===== src/rtl/ndm_reset_seq.sv =====
// Reset sequencer downstream of the debug module's ndmreset request:
// asserts peripheral and hart resets, waits for acks, then releases in order.
module ndm_reset_seq #(
    parameter int unsigned NrHarts      = 1,
    parameter int unsigned AssertCycles = 16,
    parameter int unsigned ReleaseGap   = 4,
    parameter int unsigned AckTimeout   = 1024
) (
    input  logic               clk_i,
    input  logic               rst_i,
    input  logic               ndmreset_req_i,
    input  logic               dmactive_i,
    input  logic [NrHarts-1:0] hart_rst_ack_i,
    output logic               periph_rst_o,
    output logic [NrHarts-1:0] hart_rst_o,
    output logic               busy_o,
    output logic               seq_done_o,
    output logic               timeout_o
);

    localparam int unsigned CntMax =
        (AssertCycles > ReleaseGap) ? AssertCycles : ReleaseGap;
    localparam int unsigned CntW  = $clog2(CntMax + 1);
    localparam int unsigned TcntW = $clog2(AckTimeout + 1);

    localparam logic [CntW-1:0]  MinLast = CntW'(AssertCycles - 1);
    localparam logic [CntW-1:0]  GapLast = CntW'(ReleaseGap - 1);
    localparam logic [TcntW-1:0] ToLast  = TcntW'(AckTimeout - 1);
    localparam logic [TcntW-1:0] ToSat   = TcntW'(AckTimeout);

    localparam logic [1:0] IDLE       = 2'd0;
    localparam logic [1:0] ASSERT     = 2'd1;
    localparam logic [1:0] HOLD       = 2'd2;
    localparam logic [1:0] REL_PERIPH = 2'd3;

    logic [1:0]       state_q, state_d;
    logic [CntW-1:0]  cnt_q, cnt_d;
    logic [TcntW-1:0] tcnt_q, tcnt_d;
    logic             min_done_q, min_done_d;
    logic             periph_q, periph_d;
    logic             hart_q, hart_d;
    logic             done_q, done_d;
    logic             timeout_q, timeout_d;

    logic req;
    logic acks_ok;
    logic min_done;
    logic to_hit;

    assign req      = ndmreset_req_i & dmactive_i;
    assign acks_ok  = &hart_rst_ack_i;
    assign min_done = min_done_q | (cnt_q == MinLast);
    // A timeout reached in the same cycle already permits the exit
    assign to_hit   = timeout_q | (tcnt_q == ToLast);

    always_comb begin
        state_d    = state_q;
        cnt_d      = cnt_q;
        tcnt_d     = tcnt_q;
        min_done_d = min_done_q;
        periph_d   = periph_q;
        hart_d     = hart_q;
        done_d     = 1'b0;
        timeout_d  = timeout_q;
        case (state_q)
            IDLE: begin
                if (req) begin
                    state_d    = ASSERT;
                    cnt_d      = '0;
                    tcnt_d     = '0;
                    min_done_d = 1'b0;
                    periph_d   = 1'b1;
                    hart_d     = 1'b1;
                    timeout_d  = 1'b0;
                end
            end
            ASSERT: begin
                cnt_d      = min_done ? cnt_q : cnt_q + CntW'(1);
                min_done_d = min_done;
                tcnt_d     = (tcnt_q == ToSat) ? tcnt_q : tcnt_q + TcntW'(1);
                timeout_d  = to_hit;
                if (min_done && (acks_ok || to_hit)) begin
                    cnt_d = '0;
                    if (req) begin
                        state_d = HOLD;
                    end else begin
                        state_d  = REL_PERIPH;
                        periph_d = 1'b0;
                    end
                end
            end
            HOLD: begin
                if (!req) begin
                    state_d  = REL_PERIPH;
                    cnt_d    = '0;
                    periph_d = 1'b0;
                end
            end
            REL_PERIPH: begin
                // A re-request beats a release landing in the same cycle
                if (req) begin
                    state_d    = ASSERT;
                    cnt_d      = '0;
                    tcnt_d     = '0;
                    min_done_d = 1'b0;
                    periph_d   = 1'b1;
                end else if (cnt_q == GapLast) begin
                    state_d = IDLE;
                    cnt_d   = '0;
                    hart_d  = 1'b0;
                    done_d  = 1'b1;
                end else begin
                    cnt_d = cnt_q + CntW'(1);
                end
            end
            default: begin
                state_d = IDLE;
            end
        endcase
    end

    always_ff @(posedge clk_i) begin
        if (rst_i) begin
            state_q    <= IDLE;
            cnt_q      <= '0;
            tcnt_q     <= '0;
            min_done_q <= 1'b0;
            periph_q   <= 1'b0;
            hart_q     <= 1'b0;
            done_q     <= 1'b0;
            timeout_q  <= 1'b0;
        end else begin
            state_q    <= state_d;
            cnt_q      <= cnt_d;
            tcnt_q     <= tcnt_d;
            min_done_q <= min_done_d;
            periph_q   <= periph_d;
            hart_q     <= hart_d;
            done_q     <= done_d;
            timeout_q  <= timeout_d;
        end
    end

    assign periph_rst_o = periph_q;
    assign hart_rst_o   = {NrHarts{hart_q}};
    assign busy_o       = (state_q != IDLE);
    assign seq_done_o   = done_q;
    assign timeout_o    = timeout_q;

endmodule


===== config.mk =====
export PLATFORM = asap7
export DESIGN_NAME = ndm_reset_seq
export DESIGN_NICKNAME = d
export VERILOG_FILES = /design/src/rtl/ndm_reset_seq.sv
export SDC_FILE = /design/constraint.sdc
export NUM_CORES = 1
export LEC_CHECK = 0
export ABC_AREA = 1
export BUFFER_PORTS_ARGS = -buffer_cell BUFx2_ASAP7_75t_R
export CELL_PAD_IN_SITES_DETAIL_PLACEMENT = 1
export CELL_PAD_IN_SITES_GLOBAL_PLACEMENT = 1
export CORE_ASPECT_RATIO = 1.75
export CORE_MARGIN = 1
export CORE_UTILIZATION = 43
export CORNER = WC
export DETAILED_ROUTE_END_ITERATION = 8
export HOLD_SLACK_MARGIN = 15.0
export PLACE_DENSITY_LB_ADDON = 0.25
export SLEW_MARGIN = 30
export SYNTH_ARGS = -nofsm -noshare
export SYNTH_HDL_FRONTEND = slang
export SYNTH_SLANG_ARGS = --single-unit

===== constraint.sdc =====
# times in ps, capacitances in fF
create_clock -name clk_i -period 320 [get_ports clk_i]
set_input_delay 64 -clock clk_i [delete_from_list [all_inputs] [get_ports clk_i]]
set_output_delay 64 -clock clk_i [all_outputs]
set_load 2 [all_outputs]

Word-level counts from Yosys, hierarchy flattened
Index checks and enable logic that the tools add are counted.
{"block": "totals", "in_bits": 5, "register_bits": 23, "elab_cells": 74, "out_inout_bits": 5}
{"block": "op_classes", "add_sub_neg": 2, "n_reduce_logical": 16, "mux": 28, "n_bitwise": 4, "n_eq_ne": 16}
{"operator": "$mux 5", "count": 6}
{"operator": "$mux 11", "count": 2}
{"operator": "$pmux 11 s2", "count": 1}
{"operator": "$pmux 5 s4", "count": 1}
{"operator": "$ne 2x2->1 const B", "count": 6}
{"operator": "$add 11x1->11 const B", "count": 1}
{"operator": "$eq 11x10->1 const B", "count": 1}
{"operator": "$eq 11x11->1 const B", "count": 1}
{"operator": "$mux 2", "count": 5}
{"operator": "$mux 1", "count": 8}
{"operator": "$pmux 2 s4", "count": 1}
{"operator": "$reduce_and 4->1", "count": 2}
{"operator": "$reduce_bool 2->1", "count": 4}
{"operator": "$ne 3x3->1 const B", "count": 2}
{"operator": "$pmux 1 s2", "count": 3}
{"operator": "$reduce_and 2->1", "count": 3}
{"operator": "$reduce_and 3->1", "count": 2}
{"operator": "$add 5x1->5 const B", "count": 1}
{"operator": "$eq 5x2->1 const B", "count": 1}
{"operator": "$eq 5x4->1 const B", "count": 1}
{"operator": "$eq 2x2->1 const B", "count": 2}
{"operator": "$pmux 1 s3", "count": 1}
{"operator": "$reduce_or 3->1", "count": 1}
{"operator": "$eq 2x1->1 const B", "count": 1}
{"operator": "other kinds (8)", "count": 9}

Longest topological paths before layout
Gate-level depths: netlist of run 1.
{"block": "logic_depth", "depth_word": 6, "depth_mapped": 8}

Least setup slack after synthesis of run 1
OpenSTA, ideal clock, no wires.
{"block": "synth_path", "path_type": "reg-to-reg", "from": "register tcnt_q[0]", "to": "register state_q[0]", "synth_period_minus_slack_ps": 370.3, "slack_ps": -50.3, "t_arrival_ps": 340.3, "stages_incl_launch_ff": 9, "path_buffers": 0, "cell_sequence": "DFFHQNx1 -> NOR2x2 -> NAND2x2 -> NOR2x1 -> AOI21x1 -> AOI21x1 -> OAI21x1 -> AOI21x1 -> NOR2x2"}
{"block": "synth_between", "elab_chain_cells": 6}
{"item": "start: declaration", "line_no": "38", "text": "logic [TcntW-1:0] tcnt_q, tcnt_d;"}
{"item": "start signal: assignment", "line_no": "135", "text": "tcnt_q <= tcnt_d;"}
{"item": "$eq 11x10->1", "line_no": "54", "text": "assign to_hit = timeout_q | (tcnt_q == ToLast);"}
{"item": "$or 1x1->1", "line_no": "54"}
{"item": "$logic_or 1x1->1", "line_no": "82", "text": "if (min_done && (acks_ok || to_hit)) begin"}
{"item": "$logic_and 1x1->1", "line_no": "82"}
{"item": "$ne 2x2->1 (no line)"}
{"item": "$reduce_and 4->1 (no line)"}
{"item": "end signal: assignment", "line_no": "133", "text": "state_q <= state_d;"}
{"item": "end: declaration", "line_no": "36", "text": "logic [1:0] state_q, state_d;"}
No other way between the ends.
A chain may end at the register's enable or synchronous reset.

Final worst setup path of run 1
{"block": "layout_path", "from": "register tcnt_q[8]", "to": "register cnt_q[4]"}
{"block": "layout_between", "elab_chain_cells": 6, "word_cells_on_any_way": 8, "cone_classes": "eq/ne (2); mux (2); bitwise (1); reduce/logical (3)"}
{"item": "$eq 11x10->1 *", "line_no": "54"}
{"item": "$or 1x1->1 *", "line_no": "54"}
{"item": "$logic_or 1x1->1 *", "line_no": "82"}
{"item": "$logic_and 1x1->1 *", "line_no": "82"}
{"item": "$mux 5 or $ne 3x3->1 (tied branches)"}
{"item": "$pmux 5 s4 or $reduce_and 3->1 (tied branches)"}
{"item": "end signal: assignment", "line_no": "134", "text": "cnt_q <= cnt_d;"}
{"item": "end: declaration", "line_no": "37", "text": "logic [CntW-1:0] cnt_q, cnt_d;"}
Mark *: on every way between the ends. The rest lies on a longest branch, timed or not.

==> results.md, run 1 <==
- M4 routed WL: 14 um
- Failing checks: setup timing
- M3 wire len: 332 um
- Clock Power Share: 18.2%
- CTS tree: built
- Register area: 6.71 um2
- Count leader, synth: DFFHQNx1
- Clock transition at path regs: 70 ps
- Power share of the sequential group: 27.8%
- Worst EP arrival: 436 ps
- Worst slew pin tran: 96.4 ps
- HPWL Detailed: 398 um
- CTS max path bufs: 2
- MaxCap Viol Count: 0
- Initial Util: 45.0%
- Ys async rst share: 0%
- Synth cell count leaders: 23 x DFFHQNx1, 21 x INVx1, 18 x AOI21x1
- Number of hold violations in the final report: 0
- Leakage power: 424 nW
- Net switching power: 0.115 mW
- Clock skew: 10.1 ps
- Largest cells by area after synthesis: DFFHQNx1 30%, AOI21x1 9.5%, NOR2x1 6.7%
- Startpoint Class: flip-flop
- Worst-skew pair later-pin latency: 79 ps
- Placed instance count: 297
- Critical path class: flip-flop to flip-flop
- N_diodes: 0
- Multi-input logic area: 14.2 um2
- RD Place Congestion: 0.494
- First-pass GRT wire length: 782 um
- Dominant cell type by area after synthesis: DFFHQNx1
- Yosys reg bits: 23
- Max Clk Rate: 2.62 GHz
- Share of cells above drive strength 1: 54.0%
- Min Hold Slack: 37.3 ps
- Post-route ant nets: 0
- Internal cell power: 0.185 mW
- Power density over the cells: 9850 nW/um2
- Status: finished with violations
- Root Driver: BUFx2
- DR vias/cell: 5.39
- Worst-path maximum fanout: 3
- Overflow after GRT: 0
- Die width: 7.42 um
- Relative slew slack: 69.9%
- Slew Limit Fails: 0
- Synthesized instance count: 177
- Final wirelength: 521 um
- Dominant synthesized flop cell: DFFHQNx1
- H-tree depth: 1
- Worst hold start: rst_i
- Endpoints failing setup: 22
- Vias in the first global route: 1794
- YS warnings: 1
- Pin count of the biggest net entering global routing: 15
- FILL cells: 389
- Nets: 254
- Core ar.: 49.1 um2
- DRC: 0
- Full die area: 85.1 um2
- Sequential fraction of the synthesis area: 30.4%
- Std cell rows: 34
- Syn_nets: 182
- I/O pin cnt: 10
- Vias: 1704
- Mean routed wirelength per cell: 1.65 um
- Number of port buffers: 9
- Top-area cell type share of the netlist area: 30.4%
- Crit path from: tcnt_q[8]$_SDFFE_PP0P_
- Logic pwr share: 54.1%
- Peak supply drop: 3.56 mV
- Area growth syn-to-layout: 38.4%
- RSZ-0062 raised after global routing: yes
- CTS Sinks: 23
- Wl on M2: 162 um
- 1st-iter DRT viols: 24
- First drt pass iteration count: 2
- Hold crit path type: input port to flip-flop
- Syn_area_per_cell: 0.125 um2
- CP endpoint kind: flip-flop
- CTS buffer count: 3
- Reg2Reg Launch Point: tcnt_q[8]$_SDFFE_PP0P_
- GRT Util Overall: 7.11%
- Non-filler instance count after layout: 316
- Sw frac: 38.3%
- Synthesized cell area: 22.1 um2
- Die Ht: 11.5 um
- Req. time, crit path: 375 ps
- Cell variety after synth: 28
- Fin worst setup slack: -61.4 ps
- Final Cycle Share: 119%
- Min Tclk post-route: 381 ps
metal layers:
metal | track usage [%] | part of all wire, %
M2 | 11.4 | 31
M3 | 18.8 | 64
M4 | 1.28 | 2.7
M5 | 1.92 | 2.1
M6 | 0 | 0
M7 | 0 | 0
stage by stage:
stage	setup TNS (ps)	util, %	area [um2]	setup slack [ps]	power [mW]
3_3_place_gp	-664	57.1	28.0	-50.1	0.225
3_5_place_dp	-761	57.1	28.0	-54.5	0.227
5_1_grt	-1233	62.2	30.5	-75.1	0.310
2_1_floorplan	-631	-	22.4	-50.2	0.187
4_1_cts	-887	60.7	29.8	-62.0	0.293
6_report	-974	62.2	30.5	-61.4	0.301
flip-flops by register name (all words and copies together), names as in the netlist:
signal and count:
periph_rst_o 1, hart_rst_o 1, state_q 2, min_done_q 1
timeout_o 1, tcnt_q 11, seq_done_o 1, cnt_q 5
power groups by stage:
stage | logic [mW] | clock network [mW] | registers [mW]
6_report | 0.163 | 0.0547 | 0.0836
5_1_grt | 0.169 | 0.0571 | 0.0840
4_1_cts | 0.155 | 0.0545 | 0.0834
3_5_place_dp | 0.141 | 0 | 0.0861
3_3_place_gp | 0.139 | 0 | 0.0860
2_1_floorplan | 0.101 | 0 | 0.0863
cells by family after synthesis:
group / count (synthesis) / share of synthesized area, %
xor+xnor: 8 / 5.81
compound gates: 43 / 21.2
buf+inv: 30 / 8.06
simple gates: 73 / 34.5
flops: 23 / 30.4
worst paths after layout:
check,endpoint,slack [ps],cells after the start
worst max-delay path,cnt_q[4]$_SDFFE_PP0P_,-61,9
worst max register to register,cnt_q[4]$_SDFFE_PP0P_,-61,9
worst min-delay path,cnt_q[0]$_SDFFE_PP0P_,37,3
worst min register to register,tcnt_q[1]$_SDFFE_PP0P_,123,2
critical path: stages (launching register included):
cell,delay (ps)
DFFHQNx1,115
NOR2x2,28
NAND2x1,24
NOR2x1,21
AOI21x1,31
AOI21x1,25
BUFx3,37
OAI21x1,30
NAND3x1,25
AOI21x1,20
cell type report:
| type | instances | area share (%) |
|---|---|---|
| Tap cell | 68 | 6.49 |
| Clock buffer | 4 | 2.15 |
| Timing Repair Buffer | 73 | 19.1 |
| Sequential cell | 23 | 22.0 |
| Inverter | 24 | 3.82 |
| Multi-Input combinational cell | 124 | 46.4 |
cell usage in the layout (no fill, tap or decap), types with 4 or more instances in the layout:
master / n
BUFx2: 60
DFFHQNx1: 23
INVx1: 18
AOI21x1: 18
NOR2x1: 15
BUFx3: 11
NOR2x2: 10
AO21x1: 10
AND2x2: 8
AND3x1: 8
OA21x2: 8
XOR2x2: 7
NAND2x2: 6
NAND2x1: 5
OR2x2: 5
NAND3x1: 5
BUFx6f: 5
INVx2: 4
OAI21x1: 4
OR3x1: 4
what timing repair did:
item,4_1_cts,5_1_grt
gates resized for setup,13,5
hold buffers,0,2
pin swaps,21,12
gates cloned,0,0
endpoints found under the hold margin,0,2
setup endpoints to repair,22,22
setup buffers,7,8
No activity file was read; power rests on OpenSTA's default activity.
==> run 2, diff against run 1 <==
Settings changed: ABC_CLOCK_PERIOD_IN_PS from default to 320, PLACE_DENSITY_LB_ADDON 0.25 to 0.1.
==> results.md, run 2 (same netlist as run 1, synthesis figures left out) <==
- CTS Sinks: 23
- 1st-iter DRT viols: 34
- Tot Pwr: 0.279 mW
- Number of flip-flops in the largest register: 11
- Peak supply drop: 3.41 mV
- Worst hold start: rst_i
- Initial Util: 45.0%
- Number of port buffers: 9
- First drt pass iteration count: 3
- R2r endpoint: cnt_q[0]$_SDFFE_PP0P_
- GRT Util Overall: 7.48%
- Pin count of the biggest net entering global routing: 13
- Worst-path maximum fanout: 4
- Relative slew slack: 69.0%
- Post-route ant nets: 0
- CTS tree: built
- Status: finished with violations
- Share of cells above drive strength 1: 53.1%
- Post-route setup TNS: -1055 ps
- CTS max path bufs: 2
- I/O pin cnt: 10
- Utilization after layout: 61.2%
- Area growth syn-to-layout: 36.0%
- Reg with most FFs: tcnt_q
- Req. time, crit path: 376 ps
- Failing checks: setup timing
- MaxCap Viol Count: 0
- Fin worst setup slack: -64.5 ps
- Overflow after GRT: 0
- Hold depth: 2
- First-pass GRT wire length: 830 um
- Startpoint Class: flip-flop
- Hold crit path type: input port to flip-flop
- Worst Hold End: tcnt_q[9]$_SDFFE_PP0P_
- Final wirelength: 507 um
- FILL cells: 404
- Vias: 1685
- DRC: 0
- Clock skew: 6.45 ps
- Endpoints failing setup: 23
- # hold bufs at CTS: 0
- Power density over the cells: 9290 nW/um2
- Pre-CTS setup slack: -52.5 ps
- H-tree depth: 1
- Top flop regs: tcnt_q (11), cnt_q (5), state_q (2)
- RD Place Congestion: 0.494
- Reg-to-reg slack, setup: -65 ps
- Worst EP arrival: 441 ps
- Min Hold Slack: 23.2 ps
- Critical path class: flip-flop to flip-flop
- Die width: 7.42 um
- Commonest cells after routing, fill and taps aside: 53 x BUFx2, 23 x DFFHQNx1, 18 x INVx1, 18 x AOI21x1, 17 x NOR2x1
- Worst slew pin tran: 99.2 ps
- Number of hold violations in the final report: 0
- Std cell rows: 34
- CTS buffer count: 3
- Reg2Reg Launch Point: cnt_q[1]$_SDFFE_PP0P_
- Vias in the first global route: 1837
- CP endpoint kind: flip-flop
- N_diodes: 0
- Die Ht: 11.5 um
- Nets: 249
- R2R depth: 8
- Max Clk Rate: 2.60 GHz
- Commonest non-fill, non-tap cell in the layout: BUFx2
- Clock transition at path regs: 65 ps
- HPWL Detailed: 413 um
- Leakage power: 419 nW
- DR vias/cell: 5.42
- Mean routed wirelength per cell: 1.63 um
- Min Tclk post-route: 385 ps
- Root Driver: BUFx2
- Final Cycle Share: 120%
- Core ar.: 49.1 um2
- Slew Limit Fails: 0
- Full die area: 85.1 um2
- RSZ-0062 raised after global routing: yes
- Worst-skew pair later-pin latency: 75 ps
==> run 2: cell count changes in the layout (fill, tap and decap cells not counted), sizes merged <==
| cell | previous run | this run |
|---|---|---|
| BUF | 77 | 72 |
==> run 2: worst max path at each step <==
stage	cells after the start	to	start
global placement	8	cnt_q[0]$_SDFFE_PP0P_	cnt_q[0]$_SDFFE_PP0P_
CTS	8	state_q[0]$_SDFFE_PP0P_	tcnt_q[1]$_SDFFE_PP0P_
detailed placement	8	cnt_q[0]$_SDFFE_PP0P_	cnt_q[0]$_SDFFE_PP0P_
floorplan	8	state_q[0]$_SDFFE_PP0P_	tcnt_q[0]$_SDFFE_PP0P_
finish	8	cnt_q[0]$_SDFFE_PP0P_	cnt_q[1]$_SDFFE_PP0P_
global route	8	cnt_q[0]$_SDFFE_PP0P_	cnt_q[1]$_SDFFE_PP0P_
==> run 2: power by group <==
part | leakage (nW) | switching [mW] | internal [mW]
Clock | 3.77 | 0.0218 | 0.00996
Sequential | 58.9 | 0.00532 | 0.0778
Combinational | 356 | 0.0862 | 0.0774
Total | 419 | 0.113 | 0.165
==> run 2: what timing repair did <==
item / CTS / global route
setup endpoints to repair: 23 / 23
setup buffers: 4 / 7
resized for setup: 26 / 3
pin swaps: 18 / 14
gates cloned: 0 / 0
==> run 2: cell type report <==
| type | instances | area [um2] | share of cell area (%) |
|---|---|---|---|
| multi-input combinational | 124 | 14.3 | 47.5 |
| sequential | 23 | 6.71 | 22.3 |
| timing repair buffer | 68 | 5.58 | 18.6 |
| tap | 68 | 1.98 | 6.61 |
| inverter | 24 | 1.18 | 3.93 |
| clock buffer | 4 | 0.292 | 0.971 |
==> run 2: metal layers <==
| layer | track usage (%) | vias to the layer above | wire length (um) |
|---|---|---|---|
| M1 | - | 700 | - |
| M2 | 12.8 | 930 | 165 |
| M3 | 19.4 | 44 | 315 |
| M4 | 0.757 | 11 | 13 |
| M5 | 2.25 | 0 | 13 |
| M6 | 0 | 0 | 0 |
| M7 | 0 | - | 0 |
==> run 2: stage by stage <==
step	std cells	area (um2)
floorplan	177	22.4
global placement	300	28.3
detailed placement	300	28.3
CTS	307	29.7
global route	311	30.0
finish	311	30.0
==> run 2: worst max-delay path, cell delays in order (launching register included) <==
cell and delay [ps]:
DFFHQNx1 104, NOR2x2 31, NAND2x2 28, NOR2x2 19, AOI21x1 31, NOR2x1 38
AOI21x1 54, AOI21x1 39, NOR2x2 19
==> run 3, diff against run 2 <==
Settings changed: CORE_UTILIZATION 43 to 30.
==> results.md, run 3 (same netlist as run 1, synthesis figures left out) <==
- RD Place Congestion: 0.532
- MaxCap Viol Count: 0
- Startpoint Class: flip-flop
- DRC: 0
- Die width: 8.48 um
- Final Cell Area: 30.9 um2
- Pin count of the biggest net entering global routing: 15
- Largest delay contributor family on the critical path: simple AND/OR/NAND/NOR gates
- HPWL Detailed: 404 um
- CTS tree: built
- Reg with most FFs: tcnt_q
- Vias in the first global route: 1783
- M3 wire len: 298 um
- Std cell rows: 41
- Min Tclk post-route: 367 ps
- Tot Pwr: 0.304 mW
- Area growth syn-to-layout: 39.8%
- Peak supply drop: 2.50 mV
- Number of hold violations in the final report: 0
- Share of cells above drive strength 1: 52.3%
- Wl on M2: 153 um
- Commonest cells after routing, fill and taps aside: 45 x BUFx2, 23 x DFFHQNx1, 18 x INVx1, 18 x AOI21x1
- Register area: 6.71 um2
- Status: finished with violations
- DR vias/cell: 4.88
- N_diodes: 0
- Multi-input logic area: 14.2 um2
- Hold crit path type: input port to flip-flop
- Critical path class: flip-flop to flip-flop
- M4 routed WL: 10 um
- Overflow after GRT: 0
- Max Clk Rate: 2.72 GHz
- Slew Limit Fails: 0
- Initial Util: 31.0%
- Post-route ant nets: 0
- Commonest non-fill, non-tap cell in the layout: BUFx2
- Crit path buf inv count: 0
- Worst EP arrival: 433 ps
- CP Cell Sequence: NOR2x2 -> NAND2x2 -> NOR2x2 -> AOI21x1 -> NOR2x1 -> AOI21x1 -> AOI21x1 -> NOR2x2
- Core ar.: 71.1 um2
- GRT Util Overall: 5.74%
- Mean routed wirelength per cell: 1.46 um
- Min Hold Slack: 19.2 ps
- Worst-path maximum fanout: 4
- Nets: 249
- Root Driver: BUFx4
- Req. time, crit path: 385 ps
- Die Ht: 13.3 um
- Full die area: 113 um2
- Number of flip-flops in the largest register: 11
- Placed inst area: 28.4 um2
- 1st-iter DRT viols: 16
- Final wirelength: 476 um
- H-tree depth: 1
- First-pass GRT wire length: 794 um
- Slowest CP cell: DFFHQNx1
- CTS max path bufs: 2
- Vias: 1586
- CTS buffer count: 3
- Utilization after layout: 43.4%
- Worst slew pin tran: 95.0 ps
- Leakage power: 433 nW
- FILL cells: 513
- Fin worst setup slack: -47.4 ps
- Relative slew slack: 70.3%
- Endpoints failing setup: 23
- Number of port buffers: 9
- # hold bufs at CTS: 0
- Failing checks: setup timing
- First drt pass iteration count: 2
- CTS Sinks: 23
- CP endpoint kind: flip-flop
- Worst-skew pair later-pin latency: 80 ps
- Clock skew: 5.92 ps
- Power density over the cells: 9870 nW/um2
- RSZ-0062 raised after global routing: yes
- Top flop regs: tcnt_q (11), cnt_q (5), state_q (2)
- Crit-path max cell delay: 99 ps
- Clock transition at path regs: 43 ps
- Final Cycle Share: 115%
- I/O pin cnt: 10
run 3: worst paths after layout:
| path | endpoint | slack [ps] | startpoint | depth (start not counted) |
|---|---|---|---|---|
| setup / recovery | cnt_q[0]$_SDFFE_PP0P_ | -47 | cnt_q[0]$_SDFFE_PP0P_ | 8 |
| setup reg to reg | cnt_q[0]$_SDFFE_PP0P_ | -47 | cnt_q[0]$_SDFFE_PP0P_ | 8 |
| hold reg to reg | tcnt_q[10]$_SDFFE_PP0P_ | 112 | tcnt_q[10]$_SDFFE_PP0P_ | 3 |
| hold / removal | tcnt_q[5]$_SDFFE_PP0P_ | 19 | rst_i | 2 |
run 3: per-layer routing:
metal | share of wire, % | vias to the layer above | global-route usage (%)
M6 | 0 | 0 | 0
M2 | 32 | 850 | 9.53
M7 | 0 | - | 0
M3 | 63 | 25 | 14.6
M4 | 2.1 | 11 | 0.952
M5 | 2.7 | 0 | 2.11
M1 | - | 700 | -
run 3: stage by stage:
step | std cells | setup slack, ps | TNS, ps
final | 325 | -47.4 | -796
after CTS | 323 | -54.4 | -854
after detailed placement | 310 | -55.2 | -941
after global placement | 310 | -52.3 | -832
after global routing | 325 | -63.8 | -1126
after floorplan | 177 | -50.2 | -631
run 3: power breakdown:
group | switching [mW] | total [mW] | leakage (nW) | internal [mW]
Combinational | 0.0836 | 0.160 | 359 | 0.0763
Sequential | 0.00551 | 0.0833 | 58.9 | 0.0777
Clock | 0.0230 | 0.0608 | 14.9 | 0.0378
run 3: area by class of cell:
class | instances | share of cell area [%]
inverter | 24 | 3.78
timing repair buffer | 68 | 18.3
sequential | 23 | 21.7
tap | 82 | 7.75
multi-input combinational | 124 | 46.0
clock buffer | 4 | 2.41
run 3: timing repair:
action / in CTS / in global routing
pin swaps: 30 / 18
endpoints found under the setup margin: 23 / 22
setup buffers: 9 / 2
gates resized for setup: 26 / 2
